[src/rtl/conv_pkg.sv]
// Shared types and width derivations for the convolution window controller.
package conv_pkg;

  typedef enum logic [1:0] {
    ST_IDLE = 2'd0,
    ST_IN   = 2'd1,
    ST_SYN  = 2'd2
  } win_state_e;

  typedef enum logic {
    BORDER_ZERO = 1'b0,
    BORDER_REPL = 1'b1
  } border_e;

  function automatic int calc_r(input int k);
    return (k - 1) / 2;
  endfunction

  function automatic int calc_cw(input int w_max);
    return $clog2(w_max);
  endfunction

  function automatic int calc_rw(input int h_max, input int k);
    return $clog2(h_max + k);
  endfunction

endpackage

[src/rtl/conv_win_mask.sv]
// Row-valid mask for the kernel column: bit j covers image row ra-j, which is
// valid only when it lies inside 0..H-1.
module conv_win_mask #(
  parameter int K  = 5,
  parameter int RW = 11
) (
  input  logic [RW-1:0] ra,
  input  logic [RW-1:0] h,
  output logic [K-1:0]  vld
);

  genvar gi;
  generate
    for (gi = 0; gi < K; gi++) begin : g_row
      localparam logic [RW-1:0] ROW_OFS = RW'(gi);
      assign vld[gi] = (ra >= ROW_OFS) && ((ra - ROW_OFS) < h);
    end
  endgenerate

endmodule

[src/rtl/conv_win_cntrl.sv]
// Window controller: sequences the K-1 line-buffer cascade and kernel column
// pushes from the pixel stream, appending R synthetic flush rows per frame.
module conv_win_cntrl
  import conv_pkg::*;
#(
  parameter int K       = 5,
  parameter int PIXEL_W = 8,
  parameter int W_MAX   = 1024,
  parameter int H_MAX   = 1024,
  localparam int R      = calc_r(K),
  localparam int CW     = calc_cw(W_MAX),
  localparam int RW     = calc_rw(H_MAX, K)
) (
  input  logic               clk,
  input  logic               arst_n,
  input  logic [CW:0]        cfg_w_i,
  input  logic [RW-1:0]      cfg_h_i,
  input  logic               cfg_border_i,
  input  logic               s_tvalid_i,
  output logic               s_tready_o,
  input  logic [PIXEL_W-1:0] s_tdata_i,
  input  logic               s_tuser_i,
  input  logic               s_tlast_i,
  input  logic               m_tready_i,
  output logic [K-2:0]       lb_push_o,
  output logic [K-2:0]       lb_pop_o,
  output logic               lb_eol_o,
  output logic [PIXEL_W-1:0] lb0_dat_o,
  output logic               kernel_colD_push_o,
  output logic [K-1:0]       kernel_colD_vld_o,
  output logic [RW-1:0]      kernel_pos_row_o,
  output logic [CW-1:0]      kernel_pos_col_o,
  output logic               kernel_border_o,
  output logic               frame_done_o,
  output logic               err_o
);

  win_state_e    state_reg;
  logic [CW-1:0] col_reg;
  logic [RW-1:0] ra_reg;
  logic [CW:0]   w_reg;
  logic [RW-1:0] h_reg;
  border_e       border_reg;
  logic          frame_done_reg;
  logic          err_reg;

  logic          idle_st;
  logic          in_st;
  logic          syn_st;
  logic          sof_acc;
  logic          in_acc;
  logic          adv;
  logic [CW:0]   w_eff;
  logic [RW-1:0] h_eff;
  logic          col_last;
  logic [RW-1:0] ra_inc;
  logic [RW-1:0] h_plus_r;

  assign idle_st = (state_reg == ST_IDLE);
  assign in_st   = (state_reg == ST_IN);
  assign syn_st  = (state_reg == ST_SYN);

  // The SOF pixel is accepted unconditionally in IDLE, so its advance cannot
  // wait on the kernel; at ra=0 it only writes the first line buffer anyway.
  assign sof_acc = idle_st & s_tvalid_i & s_tuser_i;
  assign in_acc  = in_st & s_tvalid_i & m_tready_i;
  assign adv     = sof_acc | in_acc | (syn_st & m_tready_i);

  // Geometry is not latched until the SOF edge, so the SOF cycle uses live cfg.
  assign w_eff    = idle_st ? cfg_w_i : w_reg;
  assign h_eff    = idle_st ? cfg_h_i : h_reg;
  assign col_last = ({1'b0, col_reg} == (w_eff - (CW+1)'(1)));
  assign ra_inc   = ra_reg + RW'(1);
  assign h_plus_r = h_reg + RW'(R);

  always_ff @(posedge clk or negedge arst_n) begin
    if (!arst_n) begin
      state_reg      <= ST_IDLE;
      col_reg        <= '0;
      ra_reg         <= '0;
      w_reg          <= '0;
      h_reg          <= '0;
      border_reg     <= BORDER_ZERO;
      frame_done_reg <= 1'b0;
      err_reg        <= 1'b0;
    end else begin
      frame_done_reg <= 1'b0;

      if (sof_acc) begin
        w_reg      <= cfg_w_i;
        h_reg      <= cfg_h_i;
        border_reg <= border_e'(cfg_border_i);
        err_reg    <= (s_tlast_i != col_last);
      end else if (in_acc && (s_tuser_i || (s_tlast_i != col_last))) begin
        err_reg <= 1'b1;
      end

      if (adv) begin
        if (col_last) begin
          col_reg <= '0;
          ra_reg  <= ra_inc;
          case (state_reg)
            ST_IDLE, ST_IN: begin
              state_reg <= (ra_inc == h_eff) ? ST_SYN : ST_IN;
            end
            ST_SYN: begin
              if (ra_inc == h_plus_r) begin
                state_reg      <= ST_IDLE;
                ra_reg         <= '0;
                frame_done_reg <= 1'b1;
              end
            end
            default: begin
              state_reg <= ST_IDLE;
              ra_reg    <= '0;
            end
          endcase
        end else begin
          col_reg <= col_reg + CW'(1);
          if (idle_st) begin
            state_reg <= ST_IN;
          end
        end
      end
    end
  end

  assign s_tready_o = idle_st | (in_st & m_tready_i);

  // Each advance shifts one column down the cascade: LBi pops once i rows are
  // buffered, and that popped pixel becomes the push into LB(i+1).
  assign lb_push_o[0] = adv;

  genvar gi;
  generate
    for (gi = 1; gi <= K-1; gi++) begin : g_pop
      assign lb_pop_o[gi-1] = adv & (ra_reg >= RW'(gi));
    end
    for (gi = 1; gi <= K-2; gi++) begin : g_push
      assign lb_push_o[gi] = lb_pop_o[gi-1];
    end
  endgenerate

  assign lb_eol_o  = adv & col_last;
  assign lb0_dat_o = syn_st ? '0 : s_tdata_i;

  assign kernel_colD_push_o = adv & (ra_reg >= RW'(R));
  assign kernel_pos_row_o   = ra_reg - RW'(R);
  assign kernel_pos_col_o   = col_reg;
  assign kernel_border_o    = border_reg;

  conv_win_mask #(
    .K  (K),
    .RW (RW)
  ) u_mask (
    .ra  (ra_reg),
    .h   (h_eff),
    .vld (kernel_colD_vld_o)
  );

  assign frame_done_o = frame_done_reg;
  assign err_o        = err_reg;

endmodule

[config.mk]
export PLATFORM = ihp-sg13g2
export DESIGN_NAME = conv_win_cntrl
export DESIGN_NICKNAME = d
export VERILOG_FILES = /design/src/rtl/conv_pkg.sv /design/src/rtl/conv_win_mask.sv /design/src/rtl/conv_win_cntrl.sv
export SDC_FILE = /design/constraint.sdc
export NUM_CORES = 1
export LEC_CHECK = 0
export ABC_AREA = 0
export BUFFER_PORTS_ARGS = -buffer_cell sg13g2_buf_2
export CAP_MARGIN = 20
export CORE_ASPECT_RATIO = 1.2
export CORE_MARGIN = 30
export CORE_UTILIZATION = 47
export CTS_CLUSTER_SIZE = 8
export DETAILED_ROUTE_END_ITERATION = 8
export PLACE_DENSITY = 0.65
export SKIP_CTS_REPAIR_TIMING = 1
export SYNTH_ARGS = -nofsm -noshare
export SYNTH_HDL_FRONTEND = slang
export SYNTH_HIERARCHICAL = 1
export SYNTH_SLANG_ARGS = --single-unit
[constraint.sdc]
create_clock -name clk -period 1.7 [get_ports clk]
set_input_delay 0.255 -clock clk [delete_from_list [all_inputs] [get_ports clk]]
set_output_delay 0.255 -clock clk [all_outputs]
set_load 0.03 [all_outputs]
==> impl_metrics.env, run 1 <==
export IMPL_clk_path_buf_depth=2
export IMPL_p_leak_nw=566.6
export IMPL_switching_share_pct=28.43
export IMPL_final_cell_mix="buf_1 (239), buf_2 (121), o21ai_1 (77)"
export IMPL_metal3_length_um=10390
export IMPL_initial_utilization_pct=47.89
export IMPL_die_area_sq_um=43000
export IMPL_slowest_stage="a221oi_1"
export IMPL_worst_path_max_fanout=7
export IMPL_cp_cell_sequence="nor2_2 -> buf_8 -> buf_1 -> mux2_2 -> buf_8 -> nand2b_2 -> a21oi_2 -> a221oi_1 -> a221oi_1 -> a22oi_1 -> or2_2 -> buf_4"
export IMPL_setup_ws_ps=-391.9
export IMPL_max_slew_worst_pin_slew_ps=295.9
export IMPL_grt_pass1_wl_um=41870
export IMPL_clock_fmax_mhz=478.0
export IMPL_power_share_combinational_pct=32.6
export IMPL_endpoint_kind="output port"
export IMPL_max_stage_delay_ps=240
export IMPL_synth_nets=826
export IMPL_synth_distinct_cells=36
export IMPL_place_inst=1092
export IMPL_clkSinkCount=48
export IMPL_path_clk_slew_ps=30
export IMPL_diodes=0
export IMPL_wl_per_cell_um=24.27
export IMPL_dp_slack_ps=-327.3
export IMPL_drt_iter0_drc=593
export IMPL_final_antenna_net_count=0
export IMPL_ys_warn_count=4
export IMPL_crit_type="reg2out"
export IMPL_drtPass1Iterations=5
export IMPL_drv_fanout=0
export IMPL_drive_above_1_share_pct=21.28
export IMPL_hold_viol=0
export IMPL_synth_area_sq_um=10180
export IMPL_cap_violations=0
export IMPL_synth_seq_area_share_pct=23.10
export IMPL_hpwl_um=22750
export IMPL_coreArea_sq_um=21260
export IMPL_die_x_um=194.4
export IMPL_fin_crit_ps=2092
export IMPL_antenna_found_initial=0
export IMPL_synth_seq_cells=48
export IMPL_wl_metal4_um=2236
export IMPL_seq_power_share_pct=47.3
export IMPL_ioPinCount=85
export IMPL_fillCellCount=1145
export IMPL_final_cells=1137
export IMPL_status="complete, but fails checks"
export IMPL_worstHoldPathType="in2reg"
export IMPL_start_kind="register"
export IMPL_p_int_mw=2.623
export IMPL_gp_congestion=0.5597
export IMPL_cts_htree_levels=3
export IMPL_critical_path_top_delay_family="compound AO/OA/AOI/OAI gates"
export IMPL_cts_made_buffers=9
export IMPL_pwr_density_cell_nw_per_um2=269.9
export IMPL_area_growth_pct=33.41
export IMPL_nets=1170
export IMPL_cts_root_buf="buf_8"
export IMPL_wl_um=27590
export IMPL_violations="negative setup slack"
export IMPL_mostFrequentLayoutCell="buf_1"
export IMPL_cp_data_required_time_ps=1440
export IMPL_synthCells=789
export IMPL_finalPower_mw=3.666
export IMPL_port_buffers=84
export IMPL_slew_headroom_pct=88.20
export IMPL_cts_tree="done"
export IMPL_die_y_um=221.2
export IMPL_row_count=42
export IMPL_num_vias=7046
export IMPL_critical_path_buf_inv_count=4
export IMPL_cp_arrival_ps=1840
export IMPL_grt_overflow=0
export IMPL_grt_max_degree=9
export IMPL_setup_viol=38
export IMPL_clkLatencyLatePin_ps=180
export IMPL_period_share_pct=123.1
export IMPL_grt_use_total_pct=8.333
export IMPL_drt_metal2_wl_um=14960
export IMPL_power_frac_clock_pct=20.1
export IMPL_p_switching_mw=1.042
export IMPL_final_max_slew_viol_count=0
export IMPL_synth_avg_cell_area_sq_um=12.91
export IMPL_skew_ps=4.185
export IMPL_vdd_drop_max_uv=5016
export IMPL_viasPerCell=6.197
export IMPL_nWellTaps=0
export IMPL_rsz0062_at_grt="yes"
export IMPL_drcViolationCount=0
export IMPL_grt_pass1_vias=6470
## cells in the mapped netlist (all sizes together)
master | n | area share (%)
nand4 | 17 | 1.8
a21oi | 46 | 4.1
nor2 | 56 | 4.2
dfrbpq | 48 | 23
buf | 69 | 7.9
nand2 | 63 | 4.6
or4 | 7 | 1.0
nand2b | 25 | 2.2
xor2 | 18 | 2.6
inv | 45 | 2.4
a22oi | 22 | 2.3
xnor2 | 37 | 5.3
a21o | 15 | 1.9
and3 | 4 | 0.50
and2 | 22 | 2.0
nand3b | 4 | 0.50
or3 | 7 | 0.87
o21ai | 77 | 6.9
a221oi | 21 | 3.0
mux2 | 56 | 10
and4 | 7 | 1.0
nor3 | 27 | 2.4
nor4 | 21 | 2.8
nand3 | 38 | 3.4
nor2b | 22 | 2.0
or2 | 15 | 1.3
## worst paths after layout
path	start	endpoint	slack, ps	cells past startpoint
max	state_reg[0]$_DFFE_PN0P_	kernel_colD_vld_o[2]	-390	12
min	cfg_border_i	kernel_border_o$_DFFE_PN0P_	270	2
max reg2reg	state_reg[0]$_DFFE_PN0P_	ra_reg[6]$_DFFE_PN0P_	-250	15
min reg2reg	w_reg[10]$_DFFE_PN0P_	w_reg[10]$_DFFE_PN0P_	320	1
max in group asynchronous	arst_n	h_reg[1]$_DFFE_PN0P_	880	3
min in group asynchronous	arst_n	kernel_border_o$_DFFE_PN0P_	340	1
## kinds of logic after synthesis
logic type	Yosys count	synth area share [%]
multiplexers	56	9.997
XOR/XNOR	55	7.841
buffers and inverters	114	10.37
flip-flops	48	23.10
AO/OA/AOI/OAI	181	18.19
AND/OR/NAND/NOR	335	30.51
## stage by stage
stage / hold slack [ps] / area, sq um / setup TNS, ps / utilization (%)
final: 273.5 / 13580 / -7798 / 63.89
after global routing: 252.2 / 13580 / -12220 / 63.89
after CTS: 258.9 / 12780 / -12530 / 60.11
after detailed placement: 313.2 / 12520 / -9208 / 58.91
after global placement: 298.9 / 12520 / -6690 / 58.91
after floorplan: 298.7 / 10360 / -150.3 / -
## power by group through the flow
stage               registers (mW)  logic, mW  clock network (mW)
detailed placement            1.75       1.12                   0
global placement              1.74       1.09                   0
floorplan                     1.80      0.654                   0
global route                  1.74       1.30               0.792
CTS                           1.73       1.13               0.756
finish                        1.73       1.20               0.736
## metal layers
layer | global-route usage, % | part of all wire (%) | vias up
Metal4 | 0.3534 | 8.1 | 4
Metal3 | 11.23 | 38 | 348
Metal2 | 23.05 | 54 | 3196
Metal5 | 0 | 0.029 | -
Metal1 | - | - | 3498
## cell type report
class	instances	area, sq um	share of cell area (%)
Sequential cell	48	2359	17.36
Multi-Input combinational cell	627	6993	51.48
Clock buffer	15	255.8	1.883
Timing Repair Buffer	402	3723	27.41
Inverter	45	254.0	1.870
Note: power is estimated with default switching activity, not from simulation.
==> run 2: changes to the inputs <==
--- a/config.mk
+++ b/config.mk
@@ -5,7 +5,7 @@
 export SDC_FILE = /design/constraint.sdc
 export NUM_CORES = 1
 export LEC_CHECK = 0
-export ABC_AREA = 0
+export ABC_AREA = 1
 export BUFFER_PORTS_ARGS = -buffer_cell sg13g2_buf_2
 export CAP_MARGIN = 20
 export CORE_ASPECT_RATIO = 1.2
@@ -13,7 +13,7 @@
 export CORE_UTILIZATION = 47
 export CTS_CLUSTER_SIZE = 8
 export DETAILED_ROUTE_END_ITERATION = 8
-export PLACE_DENSITY = 0.65
+export PLACE_DENSITY = 0.67
 export SKIP_CTS_REPAIR_TIMING = 1
 export SYNTH_ARGS = -nofsm -noshare
 export SYNTH_HDL_FRONTEND = slang
==> constraint.sdc (replaced) <==
create_clock -name clk -period 1.9 [get_ports clk]
set_input_delay 0.285 -clock clk [delete_from_list [all_inputs] [get_ports clk]]
set_output_delay 0.285 -clock clk [all_outputs]
set_load 0.03 [all_outputs]
==> impl_metrics.env, run 2 <==
export IMPL_multi_input_area_sq_um=5757
export IMPL_grt_max_degree=9
export IMPL_place_inst=942
export IMPL_postPlaceCellArea_sq_um=10090
export IMPL_ioPinCount=85
export IMPL_cts_root_buf="buf_8"
export IMPL_diodes=0
export IMPL_drv_fanout=0
export IMPL_drive_above_1_share_pct=25.79
export IMPL_synth_area_sq_um=8589
export IMPL_skew_ps=4.613
export IMPL_seq_power_share_pct=32.9
export IMPL_grt_overflow=0
export IMPL_worstHoldPathType="in2reg"
export IMPL_drt_iter0_drc=269
export IMPL_hpwl_um=17760
export IMPL_synthCells=759
export IMPL_rsz0062_at_grt="yes"
export IMPL_port_buffers=84
export IMPL_slew_headroom_pct=87.13
export IMPL_synth_seq_area_share_pct=27.38
export IMPL_wl_um=22080
export IMPL_worst_path_max_fanout=7
export IMPL_cp_arrival_ps=1990
export IMPL_die_area_sq_um=38160
export IMPL_cp_data_required_time_ps=1620
export IMPL_final_max_slew_viol_count=0
export IMPL_synth_flop_cell="dfrbpq_1"
export IMPL_coreArea_sq_um=18120
export IMPL_setup_viol=31
export IMPL_path_clk_slew_ps=30
export IMPL_cts_htree_levels=3
export IMPL_final_cell_mix="nand2_1 (123), buf_1 (115), buf_2 (102)"
export IMPL_synth_area_leader_cell="dfrbpq_1"
export IMPL_fin_crit_ps=2277
export IMPL_drcViolationCount=0
export IMPL_vdd_drop_max_uv=9197
export IMPL_p_int_mw=3.624
export IMPL_synth_area_leaders="dfrbpq_1 (27%), nand2_1 (14%), xnor2_1 (7.9%), nor2_1 (7.8%), a21oi_1 (5.7%)"
export IMPL_p_switching_mw=2.366
export IMPL_area_growth_pct=29.15
export IMPL_row_count=39
export IMPL_power_frac_clock_pct=10.2
export IMPL_grt_pass1_vias=5118
export IMPL_viasPerCell=5.611
export IMPL_status="complete, but fails checks"
export IMPL_clk_path_buf_depth=2
export IMPL_cts_made_buffers=9
export IMPL_synthMostInstantiatedCell="nand2_1"
export IMPL_gp_congestion=0.5496
export IMPL_setup_ws_ps=-377.0
export IMPL_synth_distinct_cells=32
export IMPL_metal3_length_um=8443
export IMPL_synth_avg_cell_area_sq_um=11.32
export IMPL_regArea_sq_um=2353
export IMPL_fin_area_sq_um=11090
export IMPL_clock_fmax_mhz=439.2
export IMPL_wl_per_cell_um=22.60
export IMPL_nWellTaps=0
export IMPL_period_share_pct=119.8
export IMPL_final_antenna_net_count=0
export IMPL_die_y_um=208.1
export IMPL_initial_utilization_pct=47.42
export IMPL_antenna_found_initial=0
export IMPL_drtPass1Iterations=4
export IMPL_synth_seq_cells=48
export IMPL_whs_ps=284.2
export IMPL_pwr_density_cell_nw_per_um2=540.0
export IMPL_synth_nets=796
export IMPL_hold_viol=0
export IMPL_power_share_combinational_pct=56.9
export IMPL_clkSinkCount=48
export IMPL_ys_warn_count=4
export IMPL_clkLatencyLatePin_ps=180
export IMPL_cts_tree="done"
export IMPL_grt_use_total_pct=7.358
export IMPL_drt_metal2_wl_um=12780
export IMPL_mostFrequentLayoutCell="nand2_1"
export IMPL_nets=1016
export IMPL_endpoint_kind="output port"
export IMPL_wl_metal4_um=848
export IMPL_cap_violations=0
export IMPL_switching_share_pct=39.50
export IMPL_start_kind="register"
export IMPL_ys_top_cells_by_count="nand2_1 (171), nor2_1 (92), inv_1 (87)"
export IMPL_max_slew_worst_pin_slew_ps=322.7
export IMPL_p_leak_nw=495.3
export IMPL_violations="negative setup slack"
export IMPL_synth_top_area_share_pct=27.38
export IMPL_die_x_um=183.4
export IMPL_grt_pass1_wl_um=32660
export IMPL_crit_type="reg2out"
export IMPL_final_cells=977
export IMPL_fillCellCount=1069
export IMPL_num_vias=5482
run 2: worst max-delay path, cell delays in order, from the launching register on:
cell      delay, ps
dfrbpq_2        190
nor2_2           80
buf_2           100
buf_8            80
nor2b_1          50
a21oi_2          90
nand3_1         190
buf_1           140
nand2_2          60
nand2_2          40
nand2_1          30
nand2_1          50
nor2_1           80
nand2_1          90
nor2_2           80
nand2_2          60
nor3_2          100
nand3_1         150
inv_2            60
buf_8            80
run 2: area by class of cell:
class,count,share of cell area (%)
Timing Repair Buffer,238,20.28
Inverter,91,4.694
Multi-Input combinational cell,591,51.90
Sequential cell,48,21.21
Clock buffer,9,1.914
run 2: metal layers:
| layer | vias to the layer above | part of all wire, % | track usage (%) |
|---|---|---|---|
| Metal2 | 2432 | 58 | 20.00 |
| Metal4 | 0 | 3.8 | 0.4026 |
| Metal3 | 145 | 38 | 10.27 |
| Metal1 | 2905 | - | - |
| Metal5 | - | 0 | 0 |
run 2: path summary, 6_finish.rpt:
check	startpoint	end	slack, ps	cells after the start
max	state_reg[0]$_DFFE_PN0P_	lb_eol_o	-380	19
max reg2reg	state_reg[0]$_DFFE_PN0P_	ra_reg[1]$_DFFE_PN0P_	-320	22
min in group asynchronous	arst_n	w_reg[2]$_DFFE_PN0P_	330	1
min reg2reg	w_reg[0]$_DFFE_PN0P_	w_reg[0]$_DFFE_PN0P_	300	2
max in group asynchronous	arst_n	ra_reg[6]$_DFFE_PN0P_	1090	3
min	cfg_h_i[7]	h_reg[7]$_DFFE_PN0P_	280	3
run 2: power by group through the flow:
stage          registers [mW]  clock network [mW]  logic, mW
2_1_floorplan            2.03                   0       1.97
3_3_place_gp             1.97                   0       2.85
3_5_place_dp             1.98                   0       2.93
4_1_cts                  1.97               0.620       2.95
5_1_grt                  2.00               0.660       3.71
6_report                 1.97               0.609       3.41
run 2: kinds of logic after synthesis:
logic type / count (synthesis) / synth area share [%]
XOR/XNOR: 55 / 9.295
buffers and inverters: 120 / 9.739
flip-flops: 48 / 27.38
AO/OA/AOI/OAI: 116 / 12.67
multiplexers: 8 / 1.690
AND/OR/NAND/NOR: 412 / 39.23
run 2: metrics by stage:
stage | power (mW) | setup slack (ps) | util, % | setup TNS, ps
floorplan | 3.993 | 1.414 | - | 0
global placement | 4.822 | -56.07 | 55.72 | -884.5
detailed placement | 4.910 | -185.0 | 55.72 | -4016
CTS | 5.534 | -339.9 | 56.89 | -4902
global route | 6.369 | -504.3 | 61.24 | -11750
finish | 5.991 | -377.0 | 61.24 | -8081
==> run 3: changes to the inputs <==
--- a/config.mk
+++ b/config.mk
@@ -5,7 +5,6 @@
 export SDC_FILE = /design/constraint.sdc
 export NUM_CORES = 1
 export LEC_CHECK = 0
-export ABC_AREA = 1
 export BUFFER_PORTS_ARGS = -buffer_cell sg13g2_buf_2
 export CAP_MARGIN = 20
 export CORE_ASPECT_RATIO = 1.2
@@ -13,7 +12,7 @@
 export CORE_UTILIZATION = 47
 export CTS_CLUSTER_SIZE = 8
 export DETAILED_ROUTE_END_ITERATION = 8
-export PLACE_DENSITY = 0.67
+export PLACE_DENSITY = 0.65
 export SKIP_CTS_REPAIR_TIMING = 1
 export SYNTH_ARGS = -nofsm -noshare
 export SYNTH_HDL_FRONTEND = slang
==> impl_metrics.env, run 3 (same netlist as run 1, synthesis figures left out) <==
export IMPL_wl_metal4_um=1664
export IMPL_clk_path_buf_depth=2
export IMPL_power_share_combinational_pct=31.0
export IMPL_vdd_drop_max_uv=3957
export IMPL_place_inst=969
export IMPL_period_share_pct=108.9
export IMPL_path_clk_slew_ps=30
export IMPL_power_frac_clock_pct=19.1
export IMPL_diodes=0
export IMPL_setup_ws_ps=-168.4
export IMPL_clkSinkCount=48
export IMPL_row_count=42
export IMPL_crit_type="reg2out"
export IMPL_grt_overflow=0
export IMPL_metal3_length_um=9769
export IMPL_coreArea_sq_um=21260
export IMPL_area_growth_pct=20.19
export IMPL_rsz0062_at_grt="yes"
export IMPL_grt_max_degree=9
export IMPL_port_buffers=84
export IMPL_viasPerCell=6.411
export IMPL_nets=1041
export IMPL_final_max_slew_viol_count=0
export IMPL_die_y_um=221.2
export IMPL_drcViolationCount=0
export IMPL_cts_htree_levels=3
export IMPL_initial_utilization_pct=47.89
export IMPL_p_leak_nw=629.3
export IMPL_final_cells=1002
export IMPL_num_vias=6424
export IMPL_finalPower_mw=3.118
export IMPL_endpoint_kind="output port"
export IMPL_pwr_density_cell_nw_per_um2=254.8
export IMPL_cap_violations=0
export IMPL_drtPass1Iterations=5
export IMPL_final_core_util_pct=57.56
export IMPL_die_area_sq_um=43000
export IMPL_skew_ps=3.536
export IMPL_cts_root_buf="buf_8"
export IMPL_drt_iter0_drc=467
export IMPL_dp_slack_ps=-72.84
export IMPL_worstHoldPathType="in2reg"
export IMPL_die_x_um=194.4
export IMPL_violations="negative setup slack"
export IMPL_mostFrequentLayoutCell="buf_1"
export IMPL_cts_tree="done"
export IMPL_max_slew_worst_pin_slew_ps=520.5
export IMPL_cp_arrival_ps=1780
export IMPL_final_cell_mix="buf_1 (141), buf_2 (104), o21ai_1 (77)"
export IMPL_worst_path_max_fanout=6
export IMPL_drt_metal2_wl_um=14450
export IMPL_start_kind="register"
export IMPL_clkLatencyLatePin_ps=180
export IMPL_drive_above_1_share_pct=19.76
export IMPL_switching_share_pct=27.95
export IMPL_nWellTaps=0
export IMPL_hold_viol=0
export IMPL_hpwl_um=21520
export IMPL_wl_um=25910
export IMPL_antenna_found_initial=0
export IMPL_fin_crit_ps=2068
export IMPL_clock_fmax_mhz=483.5
export IMPL_wl_per_cell_um=25.85
export IMPL_cts_made_buffers=9
export IMPL_grt_use_total_pct=7.866
export IMPL_ioPinCount=85
export IMPL_p_switching_uw=871.4
export IMPL_slew_headroom_pct=79.24
export IMPL_setup_viol=23
export IMPL_grt_pass1_vias=5990
export IMPL_seq_power_share_pct=49.9
export IMPL_p_int_mw=2.246
export IMPL_drv_fanout=0
export IMPL_gp_congestion=0.5479
export IMPL_grt_pass1_wl_um=38960
export IMPL_cp_data_required_time_ps=1620
export IMPL_status="complete, but fails checks"
export IMPL_final_antenna_net_count=0
==> run 3: changes by cell type in the layout (fill, tap and decap cells not counted), moves of 13 or more <==
cell	before	now
a221oi_1	0	21
inv_1	81	43
nand2_2	58	5
buf_1	115	141
nor2_1	84	48
or2_1	0	14
and2_1	5	22
o21ai_1	45	77
buf_4	3	18
nand2_1	123	58
a21o_1	1	14
mux2_1	8	46
==> run 3: path summary, 6_finish.rpt <==
check,startpoint,end,slack [ps],depth (start not counted)
max in group asynchronous,arst_n,ra_reg[0]$_DFFE_PN0P_,1050,3
min in group asynchronous,arst_n,err_o$_DFFE_PN0P_,330,1
worst min register to register,w_reg[10]$_DFFE_PN0P_,w_reg[10]$_DFFE_PN0P_,330,1
worst max register to register,state_reg[0]$_DFFE_PN0P_,kernel_pos_col_o[5]$_DFFE_PN0P_,-60,14
worst min-delay path,cfg_h_i[5],h_reg[5]$_DFFE_PN0P_,290,3
worst max-delay path,state_reg[0]$_DFFE_PN0P_,kernel_colD_vld_o[2],-170,12
==> run 3: power by group through the flow <==
stage	Sequential [mW]	Combinational [mW]	Clock [mW]
6_report	1.56	0.965	0.596
4_1_cts	1.55	0.921	0.608
3_3_place_gp	1.56	0.901	0
3_5_place_dp	1.57	0.917	0
5_1_grt	1.57	1.05	0.650
2_1_floorplan	1.61	0.570	0
==> run 3: per-layer routing <==
| layer | vias up | part of all wire [%] | global-route usage [%] |
|---|---|---|---|
| Metal1 | 3238 | - | - |
| Metal2 | 2885 | 56 | 21.63 |
| Metal3 | 295 | 38 | 10.54 |
| Metal4 | 6 | 6.4 | 0.5405 |
| Metal5 | - | 0.062 | 0 |
==> run 3: critical path, cell delays in order (launching register included) <==
cell      delay [ps]
dfrbpq_2         190
nor2_2           100
buf_8            110
mux2_1           220
buf_1            140
nor2_1            80
o21ai_1           80
and3_1            90
a221oi_1         140
or3_1            140
a22oi_1           80
or2_1            130
buf_4             90
==> run 3: stage by stage <==
step | TNS [ps] | instance area [sq um] | hold WS, ps
final | -1246 | 12240 | 285.8
after global routing | -5271 | 12240 | 284.1
after CTS | -2928 | 11700 | 275.7
after detailed placement | -500.1 | 11490 | 319.4
after global placement | -19.32 | 11490 | 299.5
after floorplan | -59.67 | 10210 | 298.7
==> run 3: cell type report <==
class,count,area [sq um]
fill,1224,9023
multi-input combinational,627,6955
timing repair buffer,273,2464
sequential,48,2359
inverter,45,248.6
clock buffer,9,212.3
